### src/rtl/linea_scroll_ctrl.sv
// rtl/linea_scroll_ctrl.sv - lane-marker scroll controller: frame-locked posy update, speed FSM.
// Optional lap counter output o_laps enabled by defining LINEA_SCROLL_LAPS_EN.
module linea_scroll_ctrl #(
    parameter logic [9:0] LANE_X     = 10'd305,
    parameter logic [9:0] INIT_Y     = 10'd0,
    parameter logic [9:0] WRAP_Y     = 10'd480,
    parameter logic [9:0] FRAME_LINE = 10'd480,
    parameter int         FRAC       = 2,
    parameter int         SPEED_W    = 4,
    parameter logic [SPEED_W-1:0] MAX_SPEED = 4'd12
) (
    input  logic               i_clock,
    input  logic               i_reset,
    input  logic [9:0]         i_hcount,
    input  logic [9:0]         i_vcount,
    input  logic               i_run,
    input  logic               i_speed_up,
    input  logic               i_speed_down,
    output logic [9:0]         o_posx,
    output logic [9:0]         o_posy,
    output logic [SPEED_W-1:0] o_speed,
    output logic               o_moving,
    output logic               o_frame_tick
`ifdef LINEA_SCROLL_LAPS_EN
    ,
    output logic [15:0]        o_laps
`endif
);
    localparam int PW = 10 + FRAC;
    localparam logic [SPEED_W-1:0] SP_ONE = 1;
    localparam logic [SPEED_W-1:0] SP_ZERO = '0;

    typedef enum logic [1:0] {S_IDLE, S_RUN, S_STOP} state_t;

    state_t             r_state, w_state_nxt;
    logic [SPEED_W-1:0] r_speed, w_speed_nxt;
    logic [PW-1:0]      r_pos, w_pos_sum, w_pos_nxt;
    logic               r_match, r_match_d, w_apply, w_wrap;
    logic               r_up_req, r_dn_req;

    assign w_apply   = r_match & ~r_match_d;
    assign w_pos_sum = r_pos + {{(PW-SPEED_W){1'b0}}, r_speed};
    assign w_wrap    = (w_pos_sum[PW-1:FRAC] >= WRAP_Y);
    // Wrap subtracts whole lines only, so the fractional phase carries across.
    assign w_pos_nxt = w_wrap ? (w_pos_sum - {WRAP_Y, {FRAC{1'b0}}}) : w_pos_sum;

    always_comb begin
        w_state_nxt = r_state;
        w_speed_nxt = r_speed;
        case (r_state)
            S_IDLE: begin
                w_speed_nxt = SP_ZERO;
                if (i_run) begin
                    w_state_nxt = S_RUN;
                    w_speed_nxt = SP_ONE;
                end
            end
            S_RUN: begin
                if (!i_run) begin
                    w_state_nxt = S_STOP;
                    w_speed_nxt = r_speed - SP_ONE;
                end else if (r_up_req && !r_dn_req && r_speed < MAX_SPEED) begin
                    w_speed_nxt = r_speed + SP_ONE;
                end else if (r_dn_req && !r_up_req && r_speed > SP_ONE) begin
                    w_speed_nxt = r_speed - SP_ONE;
                end
            end
            S_STOP: begin
                if (i_run) begin
                    w_state_nxt = S_RUN;
                    w_speed_nxt = (r_speed == SP_ZERO) ? SP_ONE : r_speed;
                end else if (r_speed <= SP_ONE) begin
                    w_state_nxt = S_IDLE;
                    w_speed_nxt = SP_ZERO;
                end else begin
                    w_speed_nxt = r_speed - SP_ONE;
                end
            end
            default: begin
                w_state_nxt = S_IDLE;
                w_speed_nxt = SP_ZERO;
            end
        endcase
    end

    always_ff @(posedge i_clock) begin
        if (i_reset) begin
            r_state   <= S_IDLE;
            r_speed   <= SP_ZERO;
            r_pos     <= {INIT_Y, {FRAC{1'b0}}};
            r_match   <= 1'b0;
            r_match_d <= 1'b0;
            r_up_req  <= 1'b0;
            r_dn_req  <= 1'b0;
        end else begin
            r_match   <= (i_vcount == FRAME_LINE) && (i_hcount == 10'd0);
            r_match_d <= r_match;
            if (w_apply) begin
                r_state  <= w_state_nxt;
                r_speed  <= w_speed_nxt;
                r_pos    <= w_pos_nxt;
                // A press landing on the apply clock survives into the next frame.
                r_up_req <= i_speed_up;
                r_dn_req <= i_speed_down;
            end else begin
                r_up_req <= r_up_req | i_speed_up;
                r_dn_req <= r_dn_req | i_speed_down;
            end
        end
    end

`ifdef LINEA_SCROLL_LAPS_EN
    logic [15:0] r_laps;
    always_ff @(posedge i_clock) begin
        if (i_reset) begin
            r_laps <= 16'd0;
        end else if (w_apply && w_wrap) begin
            r_laps <= r_laps + 16'd1;
        end
    end
    assign o_laps = r_laps;
`endif

    assign o_posx       = LANE_X;
    assign o_posy       = r_pos[PW-1:FRAC];
    assign o_speed      = r_speed;
    assign o_moving     = (r_state != S_IDLE);
    assign o_frame_tick = w_apply;
endmodule

### config.mk
export PLATFORM = asap7
export DESIGN_NAME = linea_scroll_ctrl
export DESIGN_NICKNAME = d
export VERILOG_FILES = /design/src/rtl/linea_scroll_ctrl.sv
export SDC_FILE = /design/constraint.sdc
export NUM_CORES = 1
export LEC_CHECK = 0
export BUFFER_PORTS_ARGS = -buffer_cell BUFx2_ASAP7_75t_R
export CORE_AREA = 0.5 0.5 9 9.2
export CORNER = WC
export CTS_BUF_LIST = BUFx2_ASAP7_75t_R
export DETAILED_ROUTE_END_ITERATION = 8
export DIE_AREA = 0 0 9.5 9.7
export GPL_TIMING_DRIVEN = 1
export SETUP_SLACK_MARGIN = 2.0
export SKIP_LAST_GASP = 1
export SYNTH_ARGS = -nofsm -noshare
export SYNTH_HDL_FRONTEND = slang
export SYNTH_SLANG_ARGS = --single-unit
### constraint.sdc
# times in ps, capacitances in fF
create_clock -name i_clock -period 770 [get_ports i_clock]
set_input_delay 154 -clock i_clock [delete_from_list [all_inputs] [get_ports i_clock]]
set_output_delay 154 -clock i_clock [all_outputs]
set_load 2 [all_outputs]
======== Word-level counts from Yosys, hierarchy flattened ========
Index checks and enable logic that the tools add are counted.
Widths: inputs -> output; s select.
cells by class
  $add $sub $neg .......................... 4
  magnitude comparators ................... 4
  equal/unequal tests ..................... 8
  muxes and demuxes ....................... 16
  bitwise logic cells ..................... 4
  reduce and logical (&&, ||, !) cells .... 13
operators with widths
  kind                    number
  $mux 4                  6
  $add 12x4->12           1
  $mux 12                 1
  $pmux 4 s3              1
  $sub 12x11->12 const B  1
  $eq 10x9->1 const B     1
  $ge 10x9->1 const B     1
  $logic_not 10->1        1
  $mux 2                  4
  $ne 3x3->1 const B      2
  $pmux 2 s3              1
  $logic_and 1x1->1       5
  $add 4x1->4 const B     1
  $gt 4x1->1 const B      1
  $le 4x1->1 const B      1
  $logic_not 4->1         1
  $lt 4x4->1 const B      1
  $ne 2x2->1 const B      2
  $ne 4x4->1 const B      1
  $reduce_and 4->1        1
  $sub 4x1->4 const B     1
  $mux 1                  3
  $reduce_and 3->1        1
  $eq 2x1->1 const B      1
  other kinds (7)         9
word-level totals
  flip-flop bits (word level) ............. 22
  input port bits ......................... 25
  output and inout port bits .............. 26
  word-level logic and storage cells ...... 56

======== Longest topological paths before layout ========
Gate-level depths: netlist of run 1.
  depth after elaboration ................. 7
  depth in mapped cells ................... 10
  mapped depth without buffers ............ 7

======== Least setup slack after synthesis of run 1 ========
Ideal clock, no wire load.
  path type ............................... register to register
  start ................................... register r_speed[1] (netlist: o_speed[1])
  end ..................................... register r_pos[9]
  library setup time ...................... 10.9 ps
  arrival time ............................ 535.2 ps
  path slack .............................. 223.9 ps
  stages on the path, launching flop included .. 10
  path buffers ............................ 2
  clock period less this slack ............ 546.1 ps
  cells stage by stage .................... DFFHQNx1 -> BUFx2 -> INVx1 -> FAx1 -> OA22x2 -> AO221x1 -> BUFx6f -> XNOR2x1 -> OR4x1 -> AO33x2
on the way
  word-level cells in the longest chain between the ends .. 3
ends and longest elaborated chain
  what                                           line    text
  start, declared                                36      logic [SPEED_W-1:0] r_speed, w_speed_nxt;
  start signal, assigned                         100     r_speed <= w_speed_nxt;
  $add 12x4->12 *                                42      assign w_pos_sum = r_pos + {{(PW-SPEED_W){1'b0}}, r_speed};
  $sub 12x11->12 or $ge 10x9->1 (tied branches)  45, 43
  $mux 12 *                                      45      assign w_pos_nxt = w_wrap ? (w_pos_sum - {WRAP_Y, {FRAC{1'b0}}}) : w_pos_sum;
  end signal, assigned                           90      r_pos <= {INIT_Y, {FRAC{1'b0}}};
  end signal, assigned                           101     r_pos <= w_pos_nxt;
  end, declared                                  37      logic [PW-1:0] r_pos, w_pos_sum, w_pos_nxt;
Every way passes the cells marked *; elsewhere a longest branch is shown, timed or not.
A chain may end at the register's enable or synchronous reset.

======== Worst setup path after layout of run 1 ========
  start ................................... register r_speed[1] (netlist: o_speed[1])
  end ..................................... register r_pos[7]
Same word-level chain as after synthesis.

==> flow_metrics.py, run 1 <==
metrics = {
    "setup_path": {
        "crit_top_cell": "AND5x1",
        "cp-end-kind": "register",
        "cp.arrival_ps": 684,
        "worst_path_largest_cell_delay_ps": 123,
        "start_kind": "register",
        "crit_slowest_cell": "DFFHQNx1",
        "critical_path.top_delay_family": "simple AND/OR/NAND/NOR gates",
        "path_buf_inv": 1,
        "crit_type": "reg2reg",
        "worst_ep_required_time_ps": 825,
        "r2r_start": "o_speed[1]$_SDFFE_PP0P_",
        "cp_cell_sequence": "INVx1 > FAx1 > OA22x2 > AO221x1 > OR5x2 > AND5x1 > AND5x1",
        "critical_path_peak_fanout": 11,
        "crit_start": "o_speed[1]$_SDFFE_PP0P_",
    },
    "clock_network": {
        "cts_inserted_buffers": 3,
        "numClockSinks": 22,
        "clk_pin_slew_worst_paths_ps": 66,
        "post_cts_resized": 0,
        "cts_tree": "done",
        "htreeDepth": 1,
        "ctsHoldBuffers": 0,
        "postCtsSetupRepairBufs": 0,
        "ctsLongestPathBuffers": 2,
        "clkLatencyLatePin_ps": 74,
        "cts_root_buf": "BUFx2",
    },
    "place": {
        "portBuffers": 40,
        "place_congestion": 0.522,
        "dpl.hpwl_um": 356,
    },
    "logic_synthesis": {
        "yosysSeqAreaShare": 0.255,
        "synth-compound-area-share": 0.208,
        "synth_area_sq_um": 25.1,
        "synth_seq_cells": 22,
        "synth_area_per_cell_sq_um": 0.112,
        "synth-async-reset-ratio": 0,
        "post_synth_xor_area_fraction": 0.0325,
        "synth_flop_cell": "DFFHQNx1",
        "yosys_warnings": 1,
        "synth_adder_area_share": 0.0319,
        "synth.distinct_cells": 41,
        "synth_comb_area_leader": "simple AND/OR/NAND/NOR gates",
        "synthSimpleGateAreaFrac": 0.306,
        "synthesis.instances": 225,
    },
    "sta": {
        "rsz0062_at_grt": "false",
        "max_slew_margin": 0.361,
        "tightest_slew_ps": 205,
        "post-route-period-util": 0.817,
        "max_freq_ghz": 1.59,
        "fin_crit_ps": 629,
        "setup_viol": 0,
        "hold_violations": 0,
        "slew_viol_final": 0,
        "final.setup.tns_ps": 0,
        "clock_skew_ps": 6.63,
    },
    "layout": {
        "antennaDiodeCount": 0,
        "utilization": 0.382,
        "layout.cells.most_common": "BUFx2",
        "syn_to_final_growth_pct": 10.7,
        "nNetsFinal": 270,
        "final_cell_mix": "BUFx2 (45), INVx1 (27), DFFHQNx1 (22)",
        "fillers": 388,
        "drive_above_1_share": 0.364,
    },
    "worst_hold_path": {
        "hp-class": "reg2reg",
        "hp-start": "r_match$_SDFF_PP0_",
    },
    "route": {
        "viasPerCell": 6.21,
        "routed_wl_um": 472,
        "num_vias": 1900,
        "drc": 0,
        "drtIter0Drc": 11,
        "wl_per_cell_um": 1.54,
        "ant_nets": 0,
        "drt_pass1_iterations": 3,
    },
    "grt": {
        "grt_pass1_wl_um": 770,
        "grt_pass1_vias": 1768,
        "grtUsageTotal": 0.0639,
        "grt_max_degree": 20,
        "gr-total-overflow": 0,
    },
    "die": {
        "die_x_um": 9.50,
        "initial_core_util": 0.345,
        "fp.coreArea_sq_um": 72.8,
        "die_area_sq_um": 92.2,
        "ios": 51,
        "die_h_um": 9.70,
        "placementRows": 32,
    },
    "run_status": {
        "status": "finished, final reports clean",
    },
    "power": {
        "p_leak_nw": 354,
        "power.density_mw_per_mm2": 1570,
        "peakVddDrop_v": 0.000505,
    },
    "run": {
        "max_cap_viol_count": 0,
    },
}
-- routing by layer --
metal | vias up | wire, um | part of all wire | track usage
M2 | 981 | 182 | 0.39 | 0.145
M5 | 0 | 26 | 0.055 | 0.0225
M1 | 776 | - | - | -
M4 | 36 | 38 | 0.081 | 0.0226
M6 | 0 | 0 | 0 | 0
M3 | 107 | 224 | 0.47 | 0.123
M7 | - | 0 | 0 | 0
-- flip-flops by register name (all words and copies together) (netlist names) --
| register | flops |
|---|---|
| r_match | 1 |
| r_up_req | 1 |
| r_pos | 12 |
| o_speed | 4 |
| r_match_d | 1 |
| r_dn_req | 1 |
| r_state | 2 |
-- Yosys cell counts, types with 2 or more instances --
cell	number	area (sq um)
AND2x2	9	0.787
AOI211x1	3	0.525
AO21x1	13	1.14
XNOR2x2	2	0.321
AND5x1	3	0.350
BUFx2	32	2.33
OA21x2	5	0.510
NOR2x1	7	0.612
NAND2x1	11	0.962
FAx1	2	0.408
MAJx2	3	0.394
XOR2x2	2	0.321
OR4x2	2	0.233
AND4x1	3	0.306
BUFx3	3	0.262
OR2x2	6	0.525
OA211x2	7	0.816
OR3x1	14	1.22
AOI21x1	2	0.233
AND3x1	11	0.962
INVx1	27	1.18
OR4x1	13	1.33
OAI21x1	6	0.700
DFFHQNx1	22	6.42
-- cell families after synthesis --
kind of cell / Yosys count
and+or+nand+nor: 82
buffers and inverters: 65
AOI/OAI and AO/OA: 44
DFF: 22
xor gates and xnor gates: 5
adders and majority gates: 5
other: 2
-- report_power, final --
group	leakage (nW)	internal [mW]	total, mW	switching [mW]
Clock	3.54	0.00345	0.0125	0.00904
Combinational	295	0.00199	0.00435	0.00207
Sequential	55.9	0.0266	0.0268	0.000157
-- stage by stage --
stage | worst slack [ps] | hold slack (ps) | area (sq um) | std cells | power, mW
floorplan | 224 | 91.3 | 25.5 | 233 | 0.0311
global placement | 158 | 100 | 27.6 | 302 | 0.0322
detailed placement | 153 | 99.9 | 27.6 | 302 | 0.0323
CTS | 140 | 93.9 | 27.8 | 306 | 0.0440
global route | 124 | 94.3 | 27.8 | 306 | 0.0446
finish | 141 | 89.9 | 27.8 | 306 | 0.0436
-- path summary, 6_finish.rpt --
check / to / slack, ps / depth (start not counted)
max: r_pos[7]$_SDFFE_PP0P_ / 141 / 7
min: r_match_d$_SDFF_PP0_ / 90 / 1
max reg2reg: r_pos[7]$_SDFFE_PP0P_ / 141 / 7
min reg2reg: r_match_d$_SDFF_PP0_ / 90 / 1
-- cell type report --
class,instances,area (sq um),share of cell area
clock buffer,3,0.219,0.00786
multi-input combinational,136,14.5,0.522
tie,10,0.437,0.0157
sequential,22,6.42,0.230
clock inverter,1,0.0583,0.00210
tap,64,1.87,0.0671
timing repair buffer,42,3.06,0.110
inverter,28,1.24,0.0445
-- worst reg2reg max path: stages (launching register included) --
cell,delay [ps]
DFFHQNx1,123
INVx1,65
FAx1,86
OA22x2,54
AO221x1,94
OR5x2,71
AND5x1,56
AND5x1,61
(Power assumes the default switching activity.)
==> run 2: changes to the inputs <==
--- a/config.mk
+++ b/config.mk
@@ -5,12 +5,13 @@
 export SDC_FILE = /design/constraint.sdc
 export NUM_CORES = 1
 export LEC_CHECK = 0
+export ABC_AREA = 1
 export BUFFER_PORTS_ARGS = -buffer_cell BUFx2_ASAP7_75t_R
-export CORE_AREA = 0.5 0.5 9 9.2
+export CORE_AREA = 0.5 0.5 9.2 9.4
 export CORNER = WC
 export CTS_BUF_LIST = BUFx2_ASAP7_75t_R
 export DETAILED_ROUTE_END_ITERATION = 8
-export DIE_AREA = 0 0 9.5 9.7
+export DIE_AREA = 0 0 9.7 9.9
 export GPL_TIMING_DRIVEN = 1
 export SETUP_SLACK_MARGIN = 2.0
 export SKIP_LAST_GASP = 1
==> constraint.sdc (replaced) <==
# times in ps, capacitances in fF
create_clock -name i_clock -period 580 [get_ports i_clock]
set_input_delay 116 -clock i_clock [delete_from_list [all_inputs] [get_ports i_clock]]
set_output_delay 116 -clock i_clock [all_outputs]
set_load 2 [all_outputs]
==> run 2 against run 1 <==
First-iteration DRC count rose by 82%. Area after synthesis increased by 4.6%. Sequential power up 32%. Final cell count up 5.2%. Clock skew up 0.26 ps. Highest routed layer unchanged. Register-to-register slack got worse by 110 ps. Combinational power increased by 38%. Routed wire length fell by 5.9%. Via count fell by 4.0%. Die area rose by 4.2%. Count of clock-buffer cells in the layout unchanged.
==> flow_metrics.py, run 2 <==
metrics = {
    "setup_path": {
        "worst_path_largest_cell_delay_ps": 95,
        "cp.arrival_ps": 604,
        "crit_top_cell": "NOR2x2",
        "reg2reg_depth": 13,
        "critical_path_peak_fanout": 5,
        "r2r_start": "o_speed[0]$_SDFFE_PP0P_",
        "worst_ep_required_time_ps": 631,
        "rrSetupSlack_ps": 27,
        "cp_cell_sequence": "NOR2x1 > FAx1 > NOR2x1 > NOR2x2 > AOI21x1 > NAND3x2 > NOR2x2 > NAND2x1 > OAI21x1 > NAND2x2 > NOR2x2 > XOR2x1 > AOI21x1",
        "r2r-end": "r_pos[7]$_SDFFE_PP0P_",
        "crit_slowest_cell": "DFFHQNx1",
        "start_kind": "register",
        "cp-end-kind": "register",
        "crit_type": "reg2reg",
    },
    "sta": {
        "slew_viol_final": 0,
        "max_freq_ghz": 1.81,
        "clock_skew_ps": 6.89,
        "post-route-period-util": 0.953,
        "holdWs_ps": 71.2,
        "rsz0062_at_grt": "true",
        "max_slew_margin": 0.575,
        "setup_viol": 0,
        "fin_crit_ps": 553,
        "hold_violations": 0,
        "tightest_slew_ps": 136,
    },
    "place": {
        "portBuffers": 40,
        "placed_cell_area_sq_um": 29.5,
        "dp_cells": 318,
        "dpl.hpwl_um": 366,
        "place_congestion": 0.544,
    },
    "route": {
        "routed_wl_um": 444,
        "drc": 0,
        "drtIter0Drc": 20,
        "drt_pass1_iterations": 2,
        "ant_nets": 0,
        "num_vias": 1824,
        "wl_per_cell_um": 1.38,
        "viasPerCell": 5.66,
    },
    "run": {
        "max_cap_viol_count": 0,
    },
    "run_status": {
        "status": "finished, final reports clean",
    },
    "layout": {
        "largest_reg_flops": 12,
        "stdcell_count": 322,
        "nNetsFinal": 286,
        "syn_to_final_growth_pct": 13.3,
        "final_cell_mix": "BUFx2 (49), INVx1 (30), DFFHQNx1 (22)",
        "finalInstanceArea_sq_um": 29.8,
        "utilization": 0.399,
        "antennaDiodeCount": 0,
        "drive_above_1_share": 0.353,
        "fillers": 404,
        "regMostFlops": "r_pos",
        "layout.cells.most_common": "BUFx2",
    },
    "worst_hold_path": {
        "min_to": "r_dn_req$_SDFF_PP0_",
        "hp-class": "in2reg",
        "hp-start": "i_speed_down",
        "whs_path_depth": 2,
    },
    "clock_network": {
        "htreeDepth": 1,
        "cts_root_buf": "BUFx2",
        "numClockSinks": 22,
        "clkLatencyLatePin_ps": 72,
        "cts_inserted_buffers": 3,
        "cts_tree": "done",
        "ctsLongestPathBuffers": 2,
        "clk_pin_slew_worst_paths_ps": 60,
    },
    "grt": {
        "grt_max_degree": 15,
        "grt_pass1_wl_um": 755,
        "grt_pass1_vias": 1834,
        "grtUsageTotal": 0.0591,
        "gr-total-overflow": 0,
    },
    "logic_synthesis": {
        "yosysSeqAreaShare": 0.244,
        "synthesis.instances": 230,
        "synth_top_area_cell": "DFFHQNx1",
        "synth_area_per_cell_sq_um": 0.114,
        "synth_top_area_frac": 0.244,
        "synthTopCellsByCount": "INVx1 (30), BUFx2 (27), DFFHQNx1 (22)",
        "synth-async-reset-ratio": 0,
        "yosys_warnings": 1,
        "synth_seq_cells": 22,
        "synth_flop_cell": "DFFHQNx1",
        "synth_area_leaders": "DFFHQNx1 (24%), BUFx2 (7.5%), NOR2x1 (6.7%)",
        "synth.distinct_cells": 33,
        "synthMostInstantiatedCell": "INVx1",
        "synth_area_sq_um": 26.3,
    },
    "die": {
        "die_h_um": 9.90,
        "fp.coreArea_sq_um": 74.6,
        "placementRows": 32,
        "ios": 51,
        "initial_core_util": 0.352,
        "die_x_um": 9.70,
        "die_area_sq_um": 96.0,
    },
    "power": {
        "p_leak_nw": 377,
        "power.density_mw_per_mm2": 1920,
        "peakVddDrop_v": 0.000773,
    },
}
==> run 2: how the worst max path moves through the flow <==
stage	from	end
after floorplan	o_speed[0]$_SDFFE_PP0P_	r_pos[7]$_SDFFE_PP0P_
after global placement	o_speed[0]$_SDFFE_PP0P_	r_pos[7]$_SDFFE_PP0P_
after detailed placement	o_speed[0]$_SDFFE_PP0P_	r_pos[7]$_SDFFE_PP0P_
after CTS	o_speed[0]$_SDFFE_PP0P_	r_pos[7]$_SDFFE_PP0P_
after global routing	o_speed[0]$_SDFFE_PP0P_	r_pos[7]$_SDFFE_PP0P_
final	o_speed[0]$_SDFFE_PP0P_	r_pos[7]$_SDFFE_PP0P_
==> run 2: what timing repair did <==
item / CTS / global route
gates resized for setup: 0 / 0
endpoints found under the hold margin: 0 / 0
hold buffers: 0 / 0
endpoints found under the setup margin: 0 / 3
setup buffers: 0 / 0
==> run 2: power breakdown <==
part	switching [mW]	internal (mW)
sequential	0.000178	0.0353
clock	0.0112	0.00458
combinational	0.00299	0.00269
total	0.0143	0.0425
==> run 2: area by class of cell <==
type / instances / area, sq um / area share
timing repair buffer: 46 / 3.35 / 0.113
sequential: 22 / 6.42 / 0.215
tap: 64 / 1.87 / 0.0626
clock inverter: 1 / 0.0583 / 0.00196
clock buffer: 3 / 0.219 / 0.00734
inverter: 36 / 1.68 / 0.0563
tie: 10 / 0.437 / 0.0147
multi-input combinational: 140 / 15.8 / 0.529
==> run 2: cell families after synthesis <==
| kind of cell | count (synthesis) | synth area share |
|---|---|---|
| AO/OA/AOI/OAI | 50 | 0.216 |
| XOR/XNOR | 7 | 0.0432 |
| adder cells (fa/ha/maj) | 2 | 0.0155 |
| buffers and inverters | 66 | 0.153 |
| flip-flops | 22 | 0.244 |
| other | 2 | 0.00333 |
| AND/OR/NAND/NOR | 81 | 0.325 |
==> run 2: worst max-delay path, delay by kind of cell, from the launching register on <==
family	cells	cell delay, ps
compound gates	3	69
xor+xnor	1	41
fa+ha+maj	1	60
flops	1	95
simple gates	8	267
==> run 2: layer usage <==
layer  track usage  wire length [um]  vias to the layer above
M1               -                 -                      759
M2           0.133               186                      953
M3           0.118               208                       94
M4          0.0178                36                       18
M5          0.0180                12                        0
M6               0                 0                        0
M7               0                 0                        -
==> run 2: metrics by stage <==
stage | setup TNS (ps) | setup slack [ps] | power, mW
after global placement | 0 | 37.5 | 0.0430
after global routing | -4.97 | -4.67 | 0.0591
after CTS | 0 | 22.6 | 0.0578
after floorplan | -14.4 | -9.94 | 0.0413
after detailed placement | 0 | 32.1 | 0.0430
final | 0 | 27.4 | 0.0572
==> run 3: changes to the inputs <==
--- a/config.mk
+++ b/config.mk
@@ -7,11 +7,11 @@
 export LEC_CHECK = 0
 export ABC_AREA = 1
 export BUFFER_PORTS_ARGS = -buffer_cell BUFx2_ASAP7_75t_R
-export CORE_AREA = 0.5 0.5 9.2 9.4
+export CORE_AREA = 0.5 0.5 9.3 9.5
 export CORNER = WC
 export CTS_BUF_LIST = BUFx2_ASAP7_75t_R
 export DETAILED_ROUTE_END_ITERATION = 8
-export DIE_AREA = 0 0 9.7 9.9
+export DIE_AREA = 0 0 9.8 10
 export GPL_TIMING_DRIVEN = 1
 export SETUP_SLACK_MARGIN = 2.0
 export SKIP_LAST_GASP = 1
==> run 3 against run 2 <==
Sequential share of layout area down 0.26 points. Setup slack got worse by 9.5 ps. Cell area is 1.2% higher. Via count down 1.4%. Count of clock-buffer cells in the layout stayed put. First-iteration DRC count grew 80%. Highest routed layer unchanged.
==> flow_metrics.py, run 3 (synthesis gave the netlist of run 2 again) <==
metrics = {
    "die": {
        "die_area_sq_um": 98.0,
        "die_h_um": 10,
        "placementRows": 33,
        "ios": 51,
        "fp.coreArea_sq_um": 77.9,
        "die_x_um": 9.80,
        "initial_core_util": 0.337,
    },
    "sta": {
        "post-route-period-util": 0.969,
        "holdWs_ps": 67.2,
        "hold_violations": 0,
        "rsz0062_at_grt": "true",
        "clock_skew_ps": 9.61,
        "final.setup.tns_ps": 0,
        "slew_viol_final": 0,
        "tightest_slew_ps": 126,
        "fin_crit_ps": 562,
        "max_slew_margin": 0.606,
        "max_freq_ghz": 1.78,
        "setup_viol": 0,
    },
    "clock_network": {
        "postCtsSetupRepairBufs": 0,
        "htreeDepth": 1,
        "clkLatencyLatePin_ps": 74,
        "clk_pin_slew_worst_paths_ps": 65,
        "cts_inserted_buffers": 3,
        "ctsHoldBuffers": 0,
        "cts_root_buf": "BUFx2",
        "numClockSinks": 22,
        "cts_tree": "done",
        "post_cts_resized": 0,
        "ctsLongestPathBuffers": 2,
    },
    "layout": {
        "finalInstanceArea_sq_um": 30.2,
        "drive_above_1_share": 0.363,
        "fillers": 392,
        "layout.cells.most_common": "BUFx2",
        "nNetsFinal": 290,
        "syn_to_final_growth_pct": 14.7,
        "multi_input_area_sq_um": 15.8,
        "largest_reg_flops": 12,
        "seqCellArea_sq_um": 6.42,
        "final_cell_mix": "BUFx2 (53), INVx1 (30), DFFHQNx1 (22)",
        "antennaDiodeCount": 0,
        "regMostFlops": "r_pos",
        "utilization": 0.387,
    },
    "setup_path": {
        "crit_slowest_cell": "DFFHQNx1",
        "crit_top_cell": "AOI21x1",
        "cp.arrival_ps": 611,
        "start_kind": "register",
        "worst_path_largest_cell_delay_ps": 97,
        "cp-end-kind": "register",
        "r2r-end": "r_pos[8]$_SDFFE_PP0P_",
        "r2r_start": "r_pos[0]$_SDFFE_PP0P_",
        "rrSetupSlack_ps": 18,
        "path_buf_inv": 1,
        "critical_path.top_delay_family": "simple AND/OR/NAND/NOR gates",
        "reg2reg_depth": 14,
        "crit_type": "reg2reg",
        "worst_ep_required_time_ps": 629,
        "critical_path_peak_fanout": 5,
        "cp_cell_sequence": "NOR2x1 > FAx1 > NOR2x1 > NOR2x2 > AOI21x1 > NAND3x2 > NOR2x2 > NAND2x1 > OAI21x1 > NAND2x2 > INVx2 > AOI21x1 > OAI21x1 > AOI21x1",
    },
    "worst_hold_path": {
        "hp-start": "i_speed_down",
        "hp-class": "in2reg",
        "min_to": "r_dn_req$_SDFF_PP0_",
        "whs_path_depth": 2,
    },
    "power": {
        "p_leak_nw": 384,
        "peakVddDrop_v": 0.000640,
        "power.density_mw_per_mm2": 1910,
        "p_total_mw": 0.0576,
    },
    "route": {
        "routed_wl_um": 437,
        "wl_m2_um": 186,
        "ant_nets": 0,
        "drtIter0Drc": 36,
        "wl_per_cell_um": 1.33,
        "drc": 0,
        "wl_m4_um": 38,
        "drt_pass1_iterations": 4,
        "wl_m3_um": 205,
        "top_layer": "M5",
        "viasPerCell": 5.48,
        "num_vias": 1799,
    },
    "place": {
        "place_congestion": 0.555,
        "portBuffers": 40,
        "dpl.hpwl_um": 371,
        "placed_cell_area_sq_um": 29.7,
    },
    "grt": {
        "grtUsageTotal": 0.0591,
        "grt_pass1_wl_um": 760,
        "grt_max_degree": 15,
        "gr-total-overflow": 0,
        "grt_pass1_vias": 1820,
    },
    "run_status": {
        "status": "finished, final reports clean",
    },
    "run": {
        "max_cap_viol_count": 0,
    },
}
-- run 3: cell type report --
| class | instances | share of cell area |
|---|---|---|
| clock buffers | 3 | 0.00725 |
| clock inverters | 1 | 0.00242 |
| inverters | 36 | 0.0556 |
| multi-input cells | 140 | 0.523 |
| flip-flops and latches | 22 | 0.213 |
| well taps | 66 | 0.0638 |
| tie cells | 10 | 0.0145 |
| repair buffers | 50 | 0.121 |
-- run 3: metal layers --
layer,track usage,up-vias
M1,-,767
M2,0.136,928
M3,0.116,87
M4,0.0255,17
M5,0.00873,0
M6,0,0
M7,0,-
-- run 3: worst max path at each step --
stage                                  from                     to  depth (start not counted)
floorplan           o_speed[0]$_SDFFE_PP0P_  r_pos[7]$_SDFFE_PP0P_                         13
global placement    o_speed[0]$_SDFFE_PP0P_  r_pos[7]$_SDFFE_PP0P_                         13
detailed placement    r_pos[0]$_SDFFE_PP0P_  r_pos[7]$_SDFFE_PP0P_                         13
CTS                   r_pos[0]$_SDFFE_PP0P_  r_pos[9]$_SDFFE_PP0P_                         14
global route          r_pos[0]$_SDFFE_PP0P_  r_pos[8]$_SDFFE_PP0P_                         14
finish                r_pos[0]$_SDFFE_PP0P_  r_pos[8]$_SDFFE_PP0P_                         14
-- run 3: through the flow --
step,worst slack (ps),std cells
after floorplan,-9.94,238
after global routing,-6.95,328
after CTS,19.9,325
after global placement,39.2,321
final,17.9,328
after detailed placement,31.1,321
-- run 3: power by group --
part           internal (mW)  total [mW]  switching [mW]  leakage, nW
registers             0.0353      0.0355        0.000172         55.9
logic                0.00270     0.00604         0.00302          324
clock network        0.00480      0.0161          0.0112         3.89
